This run uses the ASAP7 PDK with modified .lib files. The gates' delay, capacitance and power values were changed, so the results differ from those of the original ASAP7. The other PDK files (.lef, .gds, wire RC) are unchanged.

--- src/rtl/multicycle_datapath.sv ---
// Multicycle RV32-subset datapath (RR/IMMEDIATE/LW/SW/BEQ): register file, ALU, PC and control FSM.
// Latency BEQ 3, RR/IMM/SW 4, LW 5 cycles; FETCH stalls on instrValid, MEM holds the request until dReady.
module multicycle_datapath #(
    parameter int          XLEN       = 32,
    parameter int          NUM_REGS   = 32,
    parameter logic [31:0] INITIAL_PC = 32'h00400000,
    parameter logic [6:0]  RR         = 7'b0110011,
    parameter logic [6:0]  IMMEDIATE  = 7'b0010011,
    parameter logic [6:0]  LW         = 7'b0000011,
    parameter logic [6:0]  SW         = 7'b0100011,
    parameter logic [6:0]  BEQ        = 7'b1100011
) (
    input  logic            clk,
    input  logic            rst,
    input  logic [31:0]     instr,
    input  logic            instrValid,
    output logic            instrReq,
    output logic [XLEN-1:0] PC,
    input  logic [3:0]      ALUCtrl,
    output logic [XLEN-1:0] dAddress,
    output logic [XLEN-1:0] dWriteData,
    output logic            dRead,
    output logic            dWrite,
    input  logic [XLEN-1:0] dReadData,
    input  logic            dReady,
    output logic            Zero,
    output logic [XLEN-1:0] WriteBackData,
    output logic [2:0]      state,
    output logic            illegal
);

    localparam int SHW = $clog2(XLEN);
    localparam int RIW = (NUM_REGS > 1) ? $clog2(NUM_REGS) : 1;
    localparam logic [XLEN-1:0] PC_RST = XLEN'(INITIAL_PC);

    typedef enum logic [2:0] {
        FETCH  = 3'd0,
        DECODE = 3'd1,
        EXEC   = 3'd2,
        MEM    = 3'd3,
        WB     = 3'd4,
        TRAP   = 3'd7
    } state_t;

    state_t          st;
    logic [31:0]     ir;
    logic [XLEN-1:0] a_q, b_q, imm_q, alu_q, mdr_q;
    logic [3:0]      ctrl_q;
    logic [XLEN-1:0] rf [NUM_REGS];

    logic [6:0] opcode;
    logic [4:0] rs1, rs2, rd;
    logic       is_rr, is_imm, is_lw, is_sw, is_beq, known;
    logic       unused_funct3;

    assign opcode = ir[6:0];
    assign rd     = ir[11:7];
    assign rs1    = ir[19:15];
    assign rs2    = ir[24:20];
    assign is_rr  = (opcode == RR);
    assign is_imm = (opcode == IMMEDIATE);
    assign is_lw  = (opcode == LW);
    assign is_sw  = (opcode == SW);
    assign is_beq = (opcode == BEQ);
    assign known  = is_rr | is_imm | is_lw | is_sw | is_beq;
    assign unused_funct3 = ^ir[14:12];

    // x0 and indices beyond the implemented file read as zero
    logic [XLEN-1:0] rs1_val, rs2_val;
    always_comb begin
        rs1_val = '0;
        rs2_val = '0;
        if (rs1 != '0 && int'(rs1) < NUM_REGS) rs1_val = rf[rs1[RIW-1:0]];
        if (rs2 != '0 && int'(rs2) < NUM_REGS) rs2_val = rf[rs2[RIW-1:0]];
    end

    logic [XLEN-1:0] imm_i, imm_s, imm_b, dec_imm;
    assign imm_i = XLEN'($signed(ir[31:20]));
    assign imm_s = XLEN'($signed({ir[31:25], ir[11:7]}));
    assign imm_b = XLEN'($signed({ir[31], ir[7], ir[30:25], ir[11:8], 1'b0}));

    always_comb begin
        dec_imm = '0;
        if (is_imm || is_lw) dec_imm = imm_i;
        else if (is_sw)      dec_imm = imm_s;
        else if (is_beq)     dec_imm = imm_b;
    end

    logic [XLEN-1:0] op2, alu_res, wb_val, pc_plus4;
    logic [3:0]      ctrl_eff;
    logic [SHW-1:0]  shamt;
    logic            rd_ok;

    assign op2      = (is_imm || is_lw || is_sw) ? imm_q : b_q;
    assign ctrl_eff = is_beq ? 4'b0110 : ctrl_q;
    assign shamt    = op2[SHW-1:0];
    assign wb_val   = is_lw ? mdr_q : alu_q;
    assign pc_plus4 = PC + XLEN'(4);
    assign rd_ok    = (rd != '0) && (int'(rd) < NUM_REGS);

    always_comb begin
        alu_res = '0;
        case (ctrl_eff)
            4'b0000: alu_res = a_q & op2;
            4'b0001: alu_res = a_q | op2;
            4'b0010: alu_res = a_q + op2;
            4'b0110: alu_res = a_q - op2;
            4'b0111: alu_res = XLEN'($signed(a_q) < $signed(op2));
            4'b1000: alu_res = a_q >> shamt;
            4'b1001: alu_res = a_q << shamt;
            4'b1010: alu_res = $unsigned($signed(a_q) >>> shamt);
            4'b1101: alu_res = a_q ^ op2;
            default: alu_res = '0;
        endcase
    end

    // strobes decode the registered state, so reset drops them asynchronously
    assign instrReq = (st == FETCH);
    assign dRead    = (st == MEM) && is_lw;
    assign dWrite   = (st == MEM) && is_sw;
    assign state    = st;

    always_ff @(posedge clk or negedge rst) begin
        if (!rst) begin
            st            <= FETCH;
            PC            <= PC_RST;
            ir            <= '0;
            a_q           <= '0;
            b_q           <= '0;
            imm_q         <= '0;
            alu_q         <= '0;
            mdr_q         <= '0;
            ctrl_q        <= '0;
            Zero          <= 1'b0;
            WriteBackData <= '0;
            dAddress      <= '0;
            dWriteData    <= '0;
            illegal       <= 1'b0;
            for (int i = 0; i < NUM_REGS; i++) rf[i] <= '0;
        end else begin
            case (st)
                FETCH: begin
                    if (instrValid) begin
                        ir <= instr;
                        st <= DECODE;
                    end
                end
                DECODE: begin
                    a_q    <= rs1_val;
                    b_q    <= rs2_val;
                    imm_q  <= dec_imm;
                    ctrl_q <= ALUCtrl;
                    if (known) begin
                        st <= EXEC;
                    end else begin
                        st      <= TRAP;
                        illegal <= 1'b1;
                    end
                end
                EXEC: begin
                    alu_q <= alu_res;
                    Zero  <= (alu_res == '0);
                    if (is_beq) begin
                        PC <= (alu_res == '0) ? PC + imm_q : pc_plus4;
                        st <= FETCH;
                    end else if (is_lw || is_sw) begin
                        dAddress   <= alu_res;
                        dWriteData <= b_q;
                        st         <= MEM;
                    end else begin
                        st <= WB;
                    end
                end
                MEM: begin
                    if (dReady) begin
                        if (is_lw) begin
                            mdr_q <= dReadData;
                            st    <= WB;
                        end else begin
                            PC <= pc_plus4;
                            st <= FETCH;
                        end
                    end
                end
                WB: begin
                    if (rd_ok) rf[rd[RIW-1:0]] <= wb_val;
                    WriteBackData <= wb_val;
                    PC            <= pc_plus4;
                    st            <= FETCH;
                end
                default: st <= TRAP;
            endcase
        end
    end

endmodule

--- config.mk ---
export PLATFORM = asap7
export DESIGN_NAME = multicycle_datapath
export DESIGN_NICKNAME = d
export VERILOG_FILES = /design/src/rtl/multicycle_datapath.sv
export SDC_FILE = /design/constraint.sdc
export NUM_CORES = 2
export LEC_CHECK = 0
export ABC_AREA = 1
export BC_NLDM_LIB_FILES = /design/modified/asap7sc7p5t_AO_RVT_FF_nldm_211120.lib /design/modified/asap7sc7p5t_INVBUF_RVT_FF_nldm_220122.lib /design/modified/asap7sc7p5t_OA_RVT_FF_nldm_211120.lib /design/modified/asap7sc7p5t_SIMPLE_RVT_FF_nldm_211120.lib /design/modified/asap7sc7p5t_SEQ_RVT_FF_nldm_220123.lib
export BUFFER_PORTS_ARGS = -buffer_cell BUFx2_ASAP7_75t_R
export CAP_MARGIN = 20
export CORE_ASPECT_RATIO = 1.2
export CORE_MARGIN = 1
export CORE_UTILIZATION = 27
export CORNER = BC
export CTS_CLUSTER_SIZE = 20
export DETAILED_ROUTE_END_ITERATION = 10
export PLACE_DENSITY = 0.43
export SLEW_MARGIN = 10
export SYNTH_ARGS = -nofsm -noshare
export SYNTH_HDL_FRONTEND = slang
export SYNTH_SLANG_ARGS = --single-unit
--- constraint.sdc ---
# times in ps, capacitances in fF
create_clock -name clk -period 675 [get_ports clk]
set_input_delay 33.75 -clock clk [delete_from_list [all_inputs] [get_ports clk]]
set_output_delay 33.75 -clock clk [all_outputs]
set_load 10 [all_outputs]
--- asap7_excerpts/config.mk ---
# Some lines of asap7/config.mk
# A value set with ?= is a default, which the design's own settings replace.
export DONT_USE_CELLS          = *x1p*_ASAP7* *xp*_ASAP7*
export DONT_USE_CELLS          += SDF* ICG*
export PLACE_DENSITY ?= 0.60
export MIN_ROUTING_LAYER       ?= M2
export MIN_CLK_ROUTING_LAYER   ?= M4
export MAX_ROUTING_LAYER       ?= M7
--- asap7_excerpts/tech.lef ---
# Some lines of asap7/lef/asap7_tech_1x_201209.lef
LAYER M1
  TYPE ROUTING ;
  DIRECTION VERTICAL ;
  PITCH 0.036 ;
  WIDTH 0.018 ;
END M1
LAYER M2
  TYPE ROUTING ;
  DIRECTION HORIZONTAL ;
  WIDTH 0.018 ;
  PITCH 0.045 0.036 ;
END M2
LAYER M3
  TYPE ROUTING ;
  DIRECTION VERTICAL ;
  PITCH 0.036 ;
  WIDTH 0.018 ;
END M3
LAYER M4
  TYPE ROUTING ;
  DIRECTION HORIZONTAL ;
  PITCH 0.048 ;
  WIDTH 0.024 ;
END M4
LAYER M5
  TYPE ROUTING ;
  DIRECTION VERTICAL ;
  PITCH 0.048 ;
  WIDTH 0.024 ;
END M5
LAYER M6
  TYPE ROUTING ;
  DIRECTION HORIZONTAL ;
  PITCH 0.064 ;
  WIDTH 0.032 ;
END M6
LAYER M7
  TYPE ROUTING ;
  DIRECTION VERTICAL ;
  PITCH 0.064 ;
  WIDTH 0.032 ;
  TYPE ROUTING ;
  DIRECTION VERTICAL ;
END M7
# Some lines of asap7/lef/asap7sc7p5t_28_R_1x_220121a.lef
SITE asap7sc7p5t
  CLASS CORE ;
  SIZE 0.054 BY 0.270 ;
END asap7sc7p5t
--- asap7_excerpts/setRC.tcl ---
# Some lines of asap7/setRC.tcl
# kohm/um and fF/um, for estimates until the routed wires are extracted.
set_layer_rc -layer M2 -resistance 4.62311E-02 -capacitance 1.84542E-01
set_layer_rc -layer M3 -resistance 3.63251E-02 -capacitance 1.53955E-01
set_layer_rc -layer M4 -resistance 2.03083E-02 -capacitance 1.89434E-01
set_layer_rc -layer M5 -resistance 1.93005E-02 -capacitance 1.71593E-01
set_layer_rc -layer M6 -resistance 1.18619E-02 -capacitance 1.76146E-01
set_layer_rc -layer M7 -resistance 1.25311E-02 -capacitance 1.47030E-01
set_wire_rc -signal -resistance 3.23151E-02 -capacitance 1.73323E-01
set_wire_rc -clock -resistance 5.13971E-02 -capacitance 1.44549E-01
--- asap7_excerpts/modified/cells.lib ---
/* modified .lib: these are not the original PDK's values */
/* Excerpt of the modified library that the flow read. It holds, for a selection of cell families,
   the type with the most instances after synthesis. Some cells of the worst setup path after
   synthesis are included. Some of that path's arcs have their delay table, with only the index
   points near the path's slews and loads. Of an arc's conditions, only those that set its delay on
   the path are kept. The other tables are samples, cut to their first index points. Units and
   nominal conditions, the same in each file, are given once. Everything else is left out. */
/* /design/modified/asap7sc7p5t_AO_RVT_FF_nldm_211120.lib (modified) */
library (asap7sc7p5t_AO_RVT_FF_nldm_211120) {
  delay_model : table_lookup;
  capacitive_load_unit (1,ff);
  leakage_power_unit : "1pW";
  time_unit : "1ps";
  voltage_unit : "1V";
  input_threshold_pct_fall : 50;
  input_threshold_pct_rise : 50;
  nom_voltage : 0.77;
  output_threshold_pct_fall : 50;
  output_threshold_pct_rise : 50;
  slew_lower_threshold_pct_fall : 10;
  slew_lower_threshold_pct_rise : 10;
  slew_upper_threshold_pct_fall : 90;
  slew_upper_threshold_pct_rise : 90;
  lu_table_template (delay_template_7x7_x1) {
    variable_1 : input_net_transition;
    variable_2 : total_output_net_capacitance;
  }
  power_lut_template (power_template_7x7_x1) {
    variable_1 : input_transition_time;
    variable_2 : total_output_net_capacitance;
  }
  cell (AO21x1_ASAP7_75t_R) {
    area : 0.08748;
    leakage_power () {
      value : 68.8927;
    }
    pin (Y) {
      direction : output;
      function : "(A1 * A2) + (B)";
      timing () {
        related_pin : "A1";
        timing_sense : positive_unate;
        timing_type : combinational;
        cell_rise (delay_template_7x7_x1) {
          index_1 ("5, 10");
          index_2 ("0.72, 1.44");
          values ( \
            "16.1202, 19.094", \
            "17.268, 20.2467" \
          );
        }
      }
      internal_power () {
        related_pin : "B";
        when : "(!A1 * !A2)";
        rise_power (power_template_7x7_x1) {
          index_1 ("5, 10, 20");
          index_2 ("0.72, 1.44, 2.88");
          values ( \
            "0.170651, 0.17868, 0.185642", \
            "0.162457, 0.169063, 0.17627", \
            "0.15766, 0.163648, 0.171258" \
          );
        }
      }
    }
    pin (A1) {
      direction : input;
      capacitance : 0.79361;
      rise_capacitance : 0.79361;
      fall_capacitance : 0.782844;
    }
    pin (A2) {
      direction : input;
      capacitance : 0.811741;
      rise_capacitance : 0.811741;
      fall_capacitance : 0.811521;
    }
    pin (B) {
      direction : input;
      capacitance : 0.812113;
      rise_capacitance : 0.802327;
      fall_capacitance : 0.812113;
    }
  }
}
/* /design/modified/asap7sc7p5t_INVBUF_RVT_FF_nldm_220122.lib (modified) */
library (asap7sc7p5t_INVBUF_RVT_FF_nldm_211120) {
  lu_table_template (delay_template_7x7_x1) {
    variable_1 : input_net_transition;
    variable_2 : total_output_net_capacitance;
  }
  cell (BUFx2_ASAP7_75t_R) {
    area : 0.0729;
    leakage_power () {
      value : 76.5412;
    }
    pin (Y) {
      direction : output;
      function : "A";
    }
    pin (A) {
      direction : input;
      capacitance : 0.767466;
      rise_capacitance : 0.767466;
      fall_capacitance : 0.767019;
    }
  }
  cell (BUFx6f_ASAP7_75t_R) {
    area : 0.1458;
    pin (Y) {
      direction : output;
      function : "A";
      timing () {
        related_pin : "A";
        timing_sense : positive_unate;
        timing_type : combinational;
        cell_rise (delay_template_7x7_x1) {
          index_1 ("40, 80, 160");
          index_2 ("11.52, 23.04");
          values ( \
            "29.6341, 36.4681", \
            "35.567, 42.4117", \
            "42.9691, 49.931" \
          );
        }
      }
    }
    pin (A) {
      direction : input;
      capacitance : 1.7731;
      rise_capacitance : 1.7731;
      fall_capacitance : 1.76839;
    }
  }
  cell (INVx1_ASAP7_75t_R) {
    area : 0.04374;
    leakage_power () {
      value : 24.4622;
    }
    pin (Y) {
      direction : output;
      function : "!A";
      timing () {
        related_pin : "A";
        timing_sense : negative_unate;
        timing_type : combinational;
        cell_rise (delay_template_7x7_x1) {
          index_1 ("5, 10, 20, 40");
          index_2 ("1.44, 2.88");
          values ( \
            "6.18182, 9.51658", \
            "7.632, 10.9517", \
            "10.0525, 13.9846", \
            "13.386, 18.6534" \
          );
        }
      }
    }
    pin (A) {
      direction : input;
      capacitance : 0.69739;
      rise_capacitance : 0.697352;
      fall_capacitance : 0.69739;
    }
  }
}
/* /design/modified/asap7sc7p5t_OA_RVT_FF_nldm_211120.lib (modified) */
library (asap7sc7p5t_OA_RVT_FF_nldm_211120) {
  lu_table_template (delay_template_7x7_x1) {
    variable_1 : input_net_transition;
    variable_2 : total_output_net_capacitance;
  }
  cell (OA21x2_ASAP7_75t_R) {
    area : 0.10206;
    leakage_power () {
      value : 92.3465;
    }
    pin (Y) {
      direction : output;
      function : "(A1 * B) + (A2 * B)";
    }
    pin (A1) {
      direction : input;
      capacitance : 0.902801;
      rise_capacitance : 0.890775;
      fall_capacitance : 0.902801;
    }
    pin (A2) {
      direction : input;
      capacitance : 0.946795;
      rise_capacitance : 0.946795;
      fall_capacitance : 0.946695;
    }
    pin (B) {
      direction : input;
      capacitance : 0.929029;
      rise_capacitance : 0.929029;
      fall_capacitance : 0.918708;
    }
  }
  cell (OAI21x1_ASAP7_75t_R) {
    area : 0.11664;
    pin (Y) {
      direction : output;
      function : "(!A1 * !A2) + (!B)";
      timing () {
        related_pin : "B";
        timing_sense : negative_unate;
        timing_type : combinational;
        when : "(!A1 * A2)";
        cell_rise (delay_template_7x7_x1) {
          index_1 ("20, 40, 80");
          index_2 ("5.76, 11.52, 23.04");
          values ( \
            "13.8007, 20.2131, 32.8175", \
            "18.3707, 25.9721, 38.6996", \
            "24.6122, 34.844, 50.2459" \
          );
        }
      }
    }
    pin (A1) {
      direction : input;
      capacitance : 1.80925;
      rise_capacitance : 1.80925;
      fall_capacitance : 1.78838;
    }
    pin (A2) {
      direction : input;
      capacitance : 1.57522;
      rise_capacitance : 1.57331;
      fall_capacitance : 1.57522;
    }
    pin (B) {
      direction : input;
      capacitance : 2.01318;
      rise_capacitance : 2.01227;
      fall_capacitance : 2.01318;
    }
  }
}
/* /design/modified/asap7sc7p5t_SIMPLE_RVT_FF_nldm_211120.lib (modified) */
library (asap7sc7p5t_SIMPLE_RVT_FF_nldm_250407) {
  lu_table_template (delay_template_7x7) {
    variable_1 : input_net_transition;
    variable_2 : total_output_net_capacitance;
  }
  power_lut_template (power_template_7x7) {
    variable_1 : input_transition_time;
    variable_2 : total_output_net_capacitance;
  }
  cell (AND3x1_ASAP7_75t_R) {
    area : 0.08748;
    cell_leakage_power : 53.5203;
    leakage_power () {
      value : 53.5203;
    }
    pin (Y) {
      direction : output;
      function : "(A * B * C)";
      timing () {
        related_pin : "A";
        timing_sense : positive_unate;
        timing_type : combinational;
        cell_rise (delay_template_7x7) {
          index_1 ("5, 10, 20");
          index_2 ("0.72, 1.44, 2.88");
          values ( \
            "22.6085, 26.283, 32.5573", \
            "24.4109, 28.0649, 34.3296", \
            "27.9837, 31.6569, 37.9413" \
          );
        }
      }
    }
    pin (A) {
      direction : input;
      capacitance : 0.836252;
      rise_capacitance : 0.8351;
      fall_capacitance : 0.836252;
    }
    pin (B) {
      direction : input;
      capacitance : 0.783932;
      rise_capacitance : 0.783932;
      fall_capacitance : 0.769633;
    }
    pin (C) {
      direction : input;
      capacitance : 0.826134;
      rise_capacitance : 0.826134;
      fall_capacitance : 0.810852;
    }
  }
  cell (MAJx2_ASAP7_75t_R) {
    area : 0.13122;
    cell_leakage_power : 91.3443;
    leakage_power () {
      value : 91.3443;
    }
    pin (Y) {
      direction : output;
      function : "(A * B) + (A * C) + (B * C)";
      timing () {
        related_pin : "A";
        timing_sense : positive_unate;
        timing_type : combinational;
        cell_rise (delay_template_7x7) {
          index_1 ("5, 10");
          index_2 ("1.44, 2.88");
          values ( \
            "20.5973, 23.784", \
            "22.3875, 25.5692" \
          );
        }
      }
    }
    pin (A) {
      direction : input;
      capacitance : 0.844914;
      rise_capacitance : 0.844914;
      fall_capacitance : 0.844522;
    }
    pin (B) {
      direction : input;
      capacitance : 1.6009;
      rise_capacitance : 1.58675;
      fall_capacitance : 1.6009;
    }
    pin (C) {
      direction : input;
      capacitance : 1.37864;
      rise_capacitance : 1.37537;
      fall_capacitance : 1.37864;
    }
  }
  cell (NAND2x1_ASAP7_75t_R) {
    area : 0.08748;
    cell_leakage_power : 38.7021;
    leakage_power () {
      value : 38.7021;
    }
    pin (Y) {
      direction : output;
      function : "(!A) + (!B)";
      timing () {
        related_pin : "A";
        timing_sense : negative_unate;
        timing_type : combinational;
        cell_rise (delay_template_7x7) {
          index_1 ("5, 10, 20, 40");
          index_2 ("0.72, 1.44, 2.88, 5.76");
          values ( \
            "10.3141, 12.9771, 18.1536, 28.3225", \
            "12.494, 15.1729, 20.3846, 30.5911", \
            "16.3514, 19.5389, 24.9561, 35.181", \
            "21.935, 26.0316, 33.09, 44.5417" \
          );
        }
      }
    }
    pin (A) {
      direction : input;
      capacitance : 1.21925;
      rise_capacitance : 1.21925;
      fall_capacitance : 1.1812;
    }
    pin (B) {
      direction : input;
      capacitance : 1.22102;
      rise_capacitance : 1.2192;
      fall_capacitance : 1.22102;
    }
  }
  cell (NOR2x1_ASAP7_75t_R) {
    area : 0.08748;
    cell_leakage_power : 25.6888;
    leakage_power () {
      value : 25.6888;
    }
    pin (Y) {
      direction : output;
      function : "(!A * !B)";
      timing () {
        related_pin : "B";
        timing_sense : negative_unate;
        timing_type : combinational;
        cell_fall (delay_template_7x7) {
          index_1 ("10, 20, 40");
          index_2 ("0.72, 1.44, 2.88");
          values ( \
            "8.37061, 10.7053, 14.8435", \
            "10.3961, 13.4833, 18.4202", \
            "13.1171, 17.1299, 23.6087" \
          );
        }
      }
      internal_power () {
        related_pin : "B";
        rise_power (power_template_7x7) {
          index_1 ("5, 10");
          index_2 ("0.72, 1.44, 2.88");
          values ( \
            "0.635227, 0.649907, 0.661714", \
            "0.618905, 0.631079, 0.647123" \
          );
        }
      }
    }
    pin (A) {
      direction : input;
      capacitance : 1.25286;
      rise_capacitance : 1.21066;
      fall_capacitance : 1.25286;
    }
    pin (B) {
      direction : input;
      capacitance : 1.26982;
      rise_capacitance : 1.26982;
      fall_capacitance : 1.26756;
    }
  }
  cell (NOR2x2_ASAP7_75t_R) {
    area : 0.1458;
    pin (Y) {
      direction : output;
      function : "(!A * !B)";
      timing () {
        related_pin : "A";
        timing_sense : negative_unate;
        timing_type : combinational;
        cell_fall (delay_template_7x7) {
          index_1 ("10, 20, 40");
          index_2 ("2.88, 5.76");
          values ( \
            "12.1121, 16.2216", \
            "15.3636, 19.9277", \
            "19.834, 25.7561" \
          );
        }
      }
    }
    pin (A) {
      direction : input;
      capacitance : 2.42456;
      rise_capacitance : 2.3446;
      fall_capacitance : 2.42456;
    }
    pin (B) {
      direction : input;
      capacitance : 2.56057;
      rise_capacitance : 2.56057;
      fall_capacitance : 2.55571;
    }
  }
  cell (OR2x2_ASAP7_75t_R) {
    area : 0.08748;
    cell_leakage_power : 57.6715;
    leakage_power () {
      value : 57.6715;
    }
    pin (Y) {
      direction : output;
      function : "(A) + (B)";
      timing () {
        related_pin : "A";
        timing_sense : positive_unate;
        timing_type : combinational;
        cell_rise (delay_template_7x7) {
          index_1 ("5, 10");
          index_2 ("1.44, 2.88, 5.76");
          values ( \
            "21.8541, 25.4577, 31.8104", \
            "24.2419, 27.8362, 34.2007" \
          );
        }
      }
    }
    pin (A) {
      direction : input;
      capacitance : 0.775061;
      rise_capacitance : 0.75804;
      fall_capacitance : 0.775061;
    }
    pin (B) {
      direction : input;
      capacitance : 0.772257;
      rise_capacitance : 0.772257;
      fall_capacitance : 0.771486;
    }
  }
  cell (TIEHIx1_ASAP7_75t_R) {
    area : 0.04374;
    cell_leakage_power : 0.735119;
    leakage_power () {
      value : 0.735119;
    }
    pin (H) {
      direction : output;
      function : "1";
    }
  }
  cell (XOR2x2_ASAP7_75t_R) {
    area : 0.16038;
    cell_leakage_power : 67.8196;
    leakage_power () {
      value : 67.8196;
    }
    pin (Y) {
      direction : output;
      function : "(A * !B) + (!A * B)";
      timing () {
        related_pin : "A";
        timing_sense : non_unate;
        timing_type : combinational;
        cell_rise (delay_template_7x7) {
          index_1 ("5, 10, 20");
          index_2 ("1.44, 2.88, 5.76");
          values ( \
            "22.0626, 24.5318, 28.7351", \
            "23.4641, 25.9372, 30.1397", \
            "25.9014, 28.3766, 32.5817" \
          );
        }
      }
    }
    pin (A) {
      direction : input;
      capacitance : 1.01574;
      rise_capacitance : 0.937093;
      fall_capacitance : 1.01574;
    }
    pin (B) {
      direction : input;
      capacitance : 1.10337;
      rise_capacitance : 1.10337;
      fall_capacitance : 1.0967;
    }
  }
}
/* /design/modified/asap7sc7p5t_SEQ_RVT_FF_nldm_220123.lib (modified) */
library (asap7sc7p5t_SEQ_RVT_FF_nldm_220123) {
  lu_table_template (delay_template_7x7) {
    variable_1 : input_net_transition;
    variable_2 : total_output_net_capacitance;
  }
  power_lut_template (passive_power_template_7x1) {
    variable_1 : input_transition_time;
  }
  cell (DFFASRHQNx1_ASAP7_75t_R) {
    area : 0.37908;
    leakage_power () {
      value : 158.257;
    }
    pin (QN) {
      direction : output;
      function : "IQN";
      timing () {
        related_pin : "CLK";
        timing_sense : non_unate;
        timing_type : rising_edge;
        cell_fall (delay_template_7x7) {
          index_1 ("5, 10");
          index_2 ("2.88, 5.76");
          values ( \
            "57.0431, 68.7957", \
            "58.9193, 70.6684" \
          );
        }
      }
    }
    pin (CLK) {
      direction : input;
      capacitance : 0.664161;
      rise_capacitance : 0.664161;
      fall_capacitance : 0.663905;
      internal_power () {
        when : "(!D * !RESETN * !SETN * !QN)";
        rise_power (passive_power_template_7x1) {
          index_1 ("5, 10, 20");
          values ( \
            "0.284325, 0.280211, 0.276226" \
          );
        }
      }
    }
    pin (D) {
      direction : input;
      capacitance : 0.822926;
      rise_capacitance : 0.822926;
      fall_capacitance : 0.819075;
    }
    pin (RESETN) {
      direction : input;
      capacitance : 1.05984;
      rise_capacitance : 1.05984;
      fall_capacitance : 1.0564;
    }
    pin (SETN) {
      direction : input;
      capacitance : 1.53709;
      rise_capacitance : 1.53399;
      fall_capacitance : 1.53709;
    }
    ff (IQN,IQNN) {
      clear : "!SETN";
      clocked_on : "CLK";
      next_state : "!D";
      preset : "!RESETN";
    }
  }
}
Results with the modified .lib:
# == Yosys cells after proc, flatten, opt, wreduce, memory -nomap -nowiden ==
# Index checks and enable logic that the tools add are counted.
# word_totals
register_bits,1353
output_inout_bits,136
# op_classes
addsub,4
magnitude_cmp,5
n_eq_ne,21
n_shift,3
muxes,30
bitwise_logic,12
reduce_logical,20
# op_table
operator,n
1024-bit bitwise mux,1
32-bit 2-to-1 mux,16
32-bit binary-select mux with 5-bit select,2
32-bit case mux with 9 select lines,1
32-bit demux with 5-bit select,1
32-bit case mux with 3 select lines,1
32-bit adder,2
"32-bit by 3-bit adder with 32-bit output, second input constant",1
32-bit bitwise AND,1
32-bit logical NOT,1
32-bit < comparator,1
32-bit OR,1
32-bit by 5-bit << shifter with 32-bit output,1
32-bit by 5-bit right shift with 32-bit output,1
32-bit by 5-bit >>> shifter with 32-bit output,1
32-bit subtractor,1
32-bit XOR,1
"6-bit >= comparator, second input constant",3
3-bit 2-to-1 mux,6
5-bit inverter with 6-bit output,3
"4-bit == test, second input constant",4
3-bit case mux with 5 select lines,1
5-bit nonzero test,3
"7-bit by 6-bit == test with 1-bit output, second input constant",2
other kinds (22),39

# == Depth between registers and ports, before layout ==
# logic_depth
word_depth,10
mapped_depth,35

# == Worst setup path before layout ==
# No wires, ideal clock.
# synth_path
path_type,register to register
startpoint,reg ir[2]
endpoint,reg PC[13]
arrival_time_ps,719.4
slack_ps,-62.7
stages_incl_launch_ff,34
synth_period_minus_slack_ps,737.7
cell_sequence,DFFASRHQNx1 NAND2x1 NOR3x2 OAI21x1 BUFx6f NOR2x1 OAI21x1 NAND2x2 NAND2x2 NOR2x1 NAND2x1 NOR2x1 OAI21x1 INVx1 OAI21x1 OAI21x1 AO21x1 FAx1 AND4x1 AO22x1 NOR2x1 OAI21x1 NOR2x1 INVx1 NOR2x1 NAND2x1 NOR3x1 INVx1 NOR2x2 NAND3x2 BUFx12f BUFx12f OAI21x1 OAI21x1
# synth_between
elab_chain_len,10
elab_cells_between_ends,34
# synth_rtl
element,line_no,rtl
start: declaration,46,logic [31:0] ir;
start signal: assignment,144,ir <= instr;
7-bit by 5-bit == test with 1-bit output / 7-bit by 2-bit == test with 1-bit output (equally long branches),"61, 62",
1-bit logical OR (2 in series),94,assign op2 = (is_imm || is_lw || is_sw) ? imm_q : b_q;
32-bit 2-to-1 mux,94,
32-bit subtractor (tied with other cells),107,4'b0110: alu_res = a_q - op2;
32-bit case mux with 9 select lines,103,case (ctrl_eff)
32-bit logical NOT,164,PC <= (alu_res == '0) ? PC + imm_q : pc_plus4;
32-bit 2-to-1 mux,164,
32-bit 2-to-1 mux,163,if (is_beq) begin
32-bit case mux with 3 select lines,141,case (st)
end signal: assignment,164,
end signal: assignment,180,PC <= pc_plus4;
end signal: assignment,188,PC <= pc_plus4;
end: declaration,18,"output logic [XLEN-1:0] PC,"
# Parallel ways exist; a longest one is shown, timed or not. The select of a mux whose other input is x is not followed.
# A chain may end at the register's enable or synchronous reset.

# == Worst setup path in the final report ==
# layout_path
startpoint,reg ir[3]
endpoint,reg PC[12]
# The elaborated chain is that of the path after synthesis.

# == Cells and area after synthesis, for the excerpt's cell types ==
# synth_cell_usage
cell,n,total_area_um2
AO21x1,2133,186.595
NOR2x1,1664,145.567
DFFASRHQNx1,1299,492.425
OA21x2,1016,103.693
INVx1,837,36.610
BUFx2,764,55.696
OAI21x1,430,50.155
NAND2x1,418,36.567
XOR2x2,138,22.132
AND3x1,94,8.223
NOR2x2,43,6.269
OR2x2,16,1.400
BUFx6f,10,1.458
MAJx2,10,1.312
TIEHIx1,1,0.044
types not in the excerpt (33),1050,141.076
total,9923,1289.222

# == Worst setup path after synthesis, arc by arc ==
# No wires, ideal clock.
# synth_path_start
path_type,register to register
launch_clock_arrival_ps,0.0
# synth_arcs
cell,arc,edges,input_slew_ps,fanout,load_fF,cell_delay_ps
DFFASRHQNx1,CLK to QN,rise to fall,0.0,3,3.13,56.2
NAND2x1,A to Y,fall to rise,34.2,1,3.15,31.8
NOR3x2,B to Y,rise to fall,38.6,6,6.11,28.2
OAI21x1,B to Y,fall to rise,32.2,9,18.50,31.4
BUFx6f,A to Y,rise to rise,94.3,10,14.93,38.9
NOR2x1,B to Y,rise to fall,25.4,1,1.79,15.8
OAI21x1,A1 to Y,fall to rise,24.6,4,6.20,23.2
NAND2x2,B to Y,rise to fall,35.8,7,10.73,31.1
NAND2x2,A to Y,fall to rise,43.3,3,3.37,28.0
NOR2x1,A to Y,rise to fall,31.1,2,1.88,19.5
NAND2x1,A to Y,fall to rise,22.4,1,1.27,19.5
NOR2x1,B to Y,rise to fall,21.5,2,2.84,18.7
[... 10 more ...],--,--,--,--,--,--
NOR2x1,B to Y,rise to fall,12.7,1,0.70,8.8
INVx1,A to Y,fall to rise,9.7,3,2.86,10.8
NOR2x1,B to Y,rise to fall,16.6,1,1.18,11.5
NAND2x1,A to Y,fall to rise,14.7,1,1.65,18.0
NOR3x1,A to Y,rise to fall,21.8,2,2.30,18.1
INVx1,A to Y,fall to rise,27.5,1,2.34,14.1
NOR2x2,A to Y,rise to fall,17.8,2,4.27,16.8
NAND3x2,B to Y,fall to rise,21.4,2,4.38,25.3
BUFx12f,A to Y,rise to rise,38.2,10,15.38,27.6
BUFx12f,A to Y,rise to rise,16.9,10,15.73,22.8
OAI21x1,A2 to Y,rise to fall,16.4,1,1.79,8.6
OAI21x1,A1 to Y,fall to rise,15.7,1,0.82,9.0
# synth_path_end
arrival_time_ps,719.4
required_time_ps,656.7
slack_ps,-62.7

Results with the modified .lib:
==> out/metrics.cfg <==
[placement]
dp_hpwl_mm = 37.4
gp_congestion = 0.647
io_buffer_count = 204
placed_cell_area_sq_mm = 0.00140
pre_cts_slack_ps = -75.9

[timing]
setup-tns-final_ps = -2551
fin_skew_ps = 17.8
setup_ws_ps = -89.6
drv_slew = 0
clock.fmax_ghz = 1.31
setup-violations-final = 33
worstMarginPinSlew_ps = 306
relSlewSlack = 0.0424
timing.final.hold_violations = 0
finalCritPeriodShare = 1.13
rsz0062_at_grt = yes
period_needed_ps = 765

[clock_tree]
cts_htree_levels = 3
clockBufferDepth = 4
cts_tree = built
cts.sinks = 1299
cts_made_buffers = 80
clkTransAtPathRegs_ps = 22
insertion_delay_ps = 146
ctsRootBufferMaster = BUFx16f

[synth]
ys_warn_count = 1
synth-seq-area-share = 0.382
async_flop_share = 1.00
syn_inst = 9923
ys.flop_type = DFFASRHQNx1
synth_area_sq_mm = 0.00129
synth_seq_cells = 1299
synth_cell_type_count = 48
avgSynthCellArea_sq_um = 0.130

[worst_setup_path]
reg2reg_slack_ps = -90
cpMostUsedCell = NOR2x1
start_kind = flop
crit_arrival_ps = 884
crit_slowest_cell = NAND2x1
crit_type = flop to flop
crit_buf_inv = 7
crit_family = simple AND/OR/NAND/NOR gates
worstSetupEndpointType = flop
crit_required_ps = 794
slowest_delay_ps = 67
cp_max_fo = 35

[routing]
wl_mm = 54.3
drt_drc_violations_left = 0
antenna_left = 0
vias = 110192
first_pass_iters = 6
wl_per_cell_microns = 4.24
avgViaCountPerCell = 8.61
first_iter_violations = 2458

[layout]
fillers = 22318
fin_area_sq_mm = 0.00148
area_delta_synth_final_pct = 14.6
post_route_cells_drive_above_1_share = 0.278
diodes = 0
layout.nets = 12028

[die]
die_x_microns = 65.1
coreArea_sq_mm = 0.00476
ioPinCount = 208
die_area_sq_mm = 0.00506
start_util = 0.271
die_h_microns = 77.7
rows = 280

[power]
design_power_total_mw = 22.6
powerDensity_mw_per_mm2 = 15300
leakagePower_nw = 615
ir_drop_mv = 5.52

[run]
maxCapViolCount = 0

[global_route]
grt-busiest-layer = M2
grt_pass1_wl_mm = 72.4
grt_util_m3 = 0.266
grt_overflow = 0
grt_max_degree = 85
first_global_vias = 93515
use_m4 = 0.0328
gr-usage-m2 = 0.276
track_usage = 0.123

[run_status]
outcome = complete, but fails checks
violations = setup timing

[hold_path]
worstHoldPathType = input port to async pin

==> layout make-up <==
| type | count | area, sq um | area share |
|---|---|---|---|
| tie cells | 1299 | 56.8 | 0.0385 |
| clock buffers | 80 | 33.9 | 0.0230 |
| repair buffers | 1453 | 127 | 0.0862 |
| well taps | 842 | 24.6 | 0.0166 |
| flip-flops and latches | 1299 | 492 | 0.333 |
| clock inverters | 13 | 2.54 | 0.00172 |
| inverters | 852 | 38.0 | 0.0257 |
| multi-input cells | 6966 | 702 | 0.475 |
==> registers in the layout, summed over array words and instances (netlist names), 3 cells and up <==
name,flops
ctrl_q,4
b_q,32
alu_q,32
WriteBackData,32
imm_q,13
dWriteData,32
a_q,32
dAddress,32
rf,992
mdr_q,32
ir,29
PC,32
state,3
==> final timing paths <==
check / to / start / cells past startpoint
min in group clk: ir[5] / instr[5] / 9
setup reg to reg: PC[12] / ir[3] / 27
hold / removal: rf[180] / rst / 6
hold reg to reg: b_q[17] / b_q[17] / 1
setup / recovery: PC[12] / ir[3] / 27
max in group asynchronous: rf[445] / rst / 8
==> metrics by stage <==
step                      cells  hold WS [ps]  utilization
after floorplan           11221          2.28            -
after global placement    12167          53.4        0.293
after detailed placement  12175          53.2        0.294
after CTS                 12795          1.21        0.310
after global routing      12804          23.4        0.310
final                     12804          27.2        0.310
==> where the power goes <==
part	switching, mW	internal, mW
combinational	9.51	6.52
clock	1.37	1.62
sequential	0.934	2.66
total	11.8	10.8
==> Yosys cell counts, types with 81 or more instances <==
master,n,area share
AO21x1,2133,0.14
BUFx2,764,0.043
NAND2x1,418,0.028
OAI21x1,430,0.039
INVx1,837,0.028
OA21x2,1016,0.080
XOR2x2,138,0.017
NOR2x1,1664,0.11
DFFASRHQNx1,1299,0.38
OA211x2,259,0.023
AO221x1,153,0.017
AOI21x1,98,0.0089
AND3x1,94,0.0064
OA22x2,81,0.0092
==> per-layer routing <==
layer / wire length, microns / part of all wire
M4: 5160 / 0.095
M3: 27600 / 0.51
M7: 19 / 0.00035
M6: 2 / 0.000037
M5: 1400 / 0.026
M2: 20100 / 0.37
==> cell families after synthesis <==
kind of cell / count (synthesis) / share of synthesized area
AOI/OAI and AO/OA: 4411 / 0.352
and+or+nand+nor: 2392 / 0.169
buffers and inverters: 1658 / 0.0765
DFF: 1299 / 0.382
xor gates and xnor gates: 147 / 0.0183
adders and majority gates: 15 / 0.00181
other: 1 / 0.0000339
==> worst min-delay path, stage by stage <==
cell and delay (ps):
BUFx2 13, BUFx2 15, BUFx2 16, BUFx8 20
BUFx2 25, BUFx2 70
==> timing repair <==
action,4_1_cts,5_1_grt
gates cloned,4,2
resized for setup,15,16
setup buffers,5,6
hold buffers,518,0
setup endpoints to repair,33,33
pin swaps,5,7
endpoints found under the hold margin,624,0
==> cells in the final DEF, fill, tap and decap left out, types with 409 or more instances in the layout <==
cell,count
AO21x1,2132
NOR2x1,1633
DFFASRHQNx1,1299
TIEHIx1,1299
OA21x2,1016
INVx1,823
BUFx2,722
BUFx3,576
OAI21x1,431
NAND2x1,409
(Power assumes the default switching activity.)
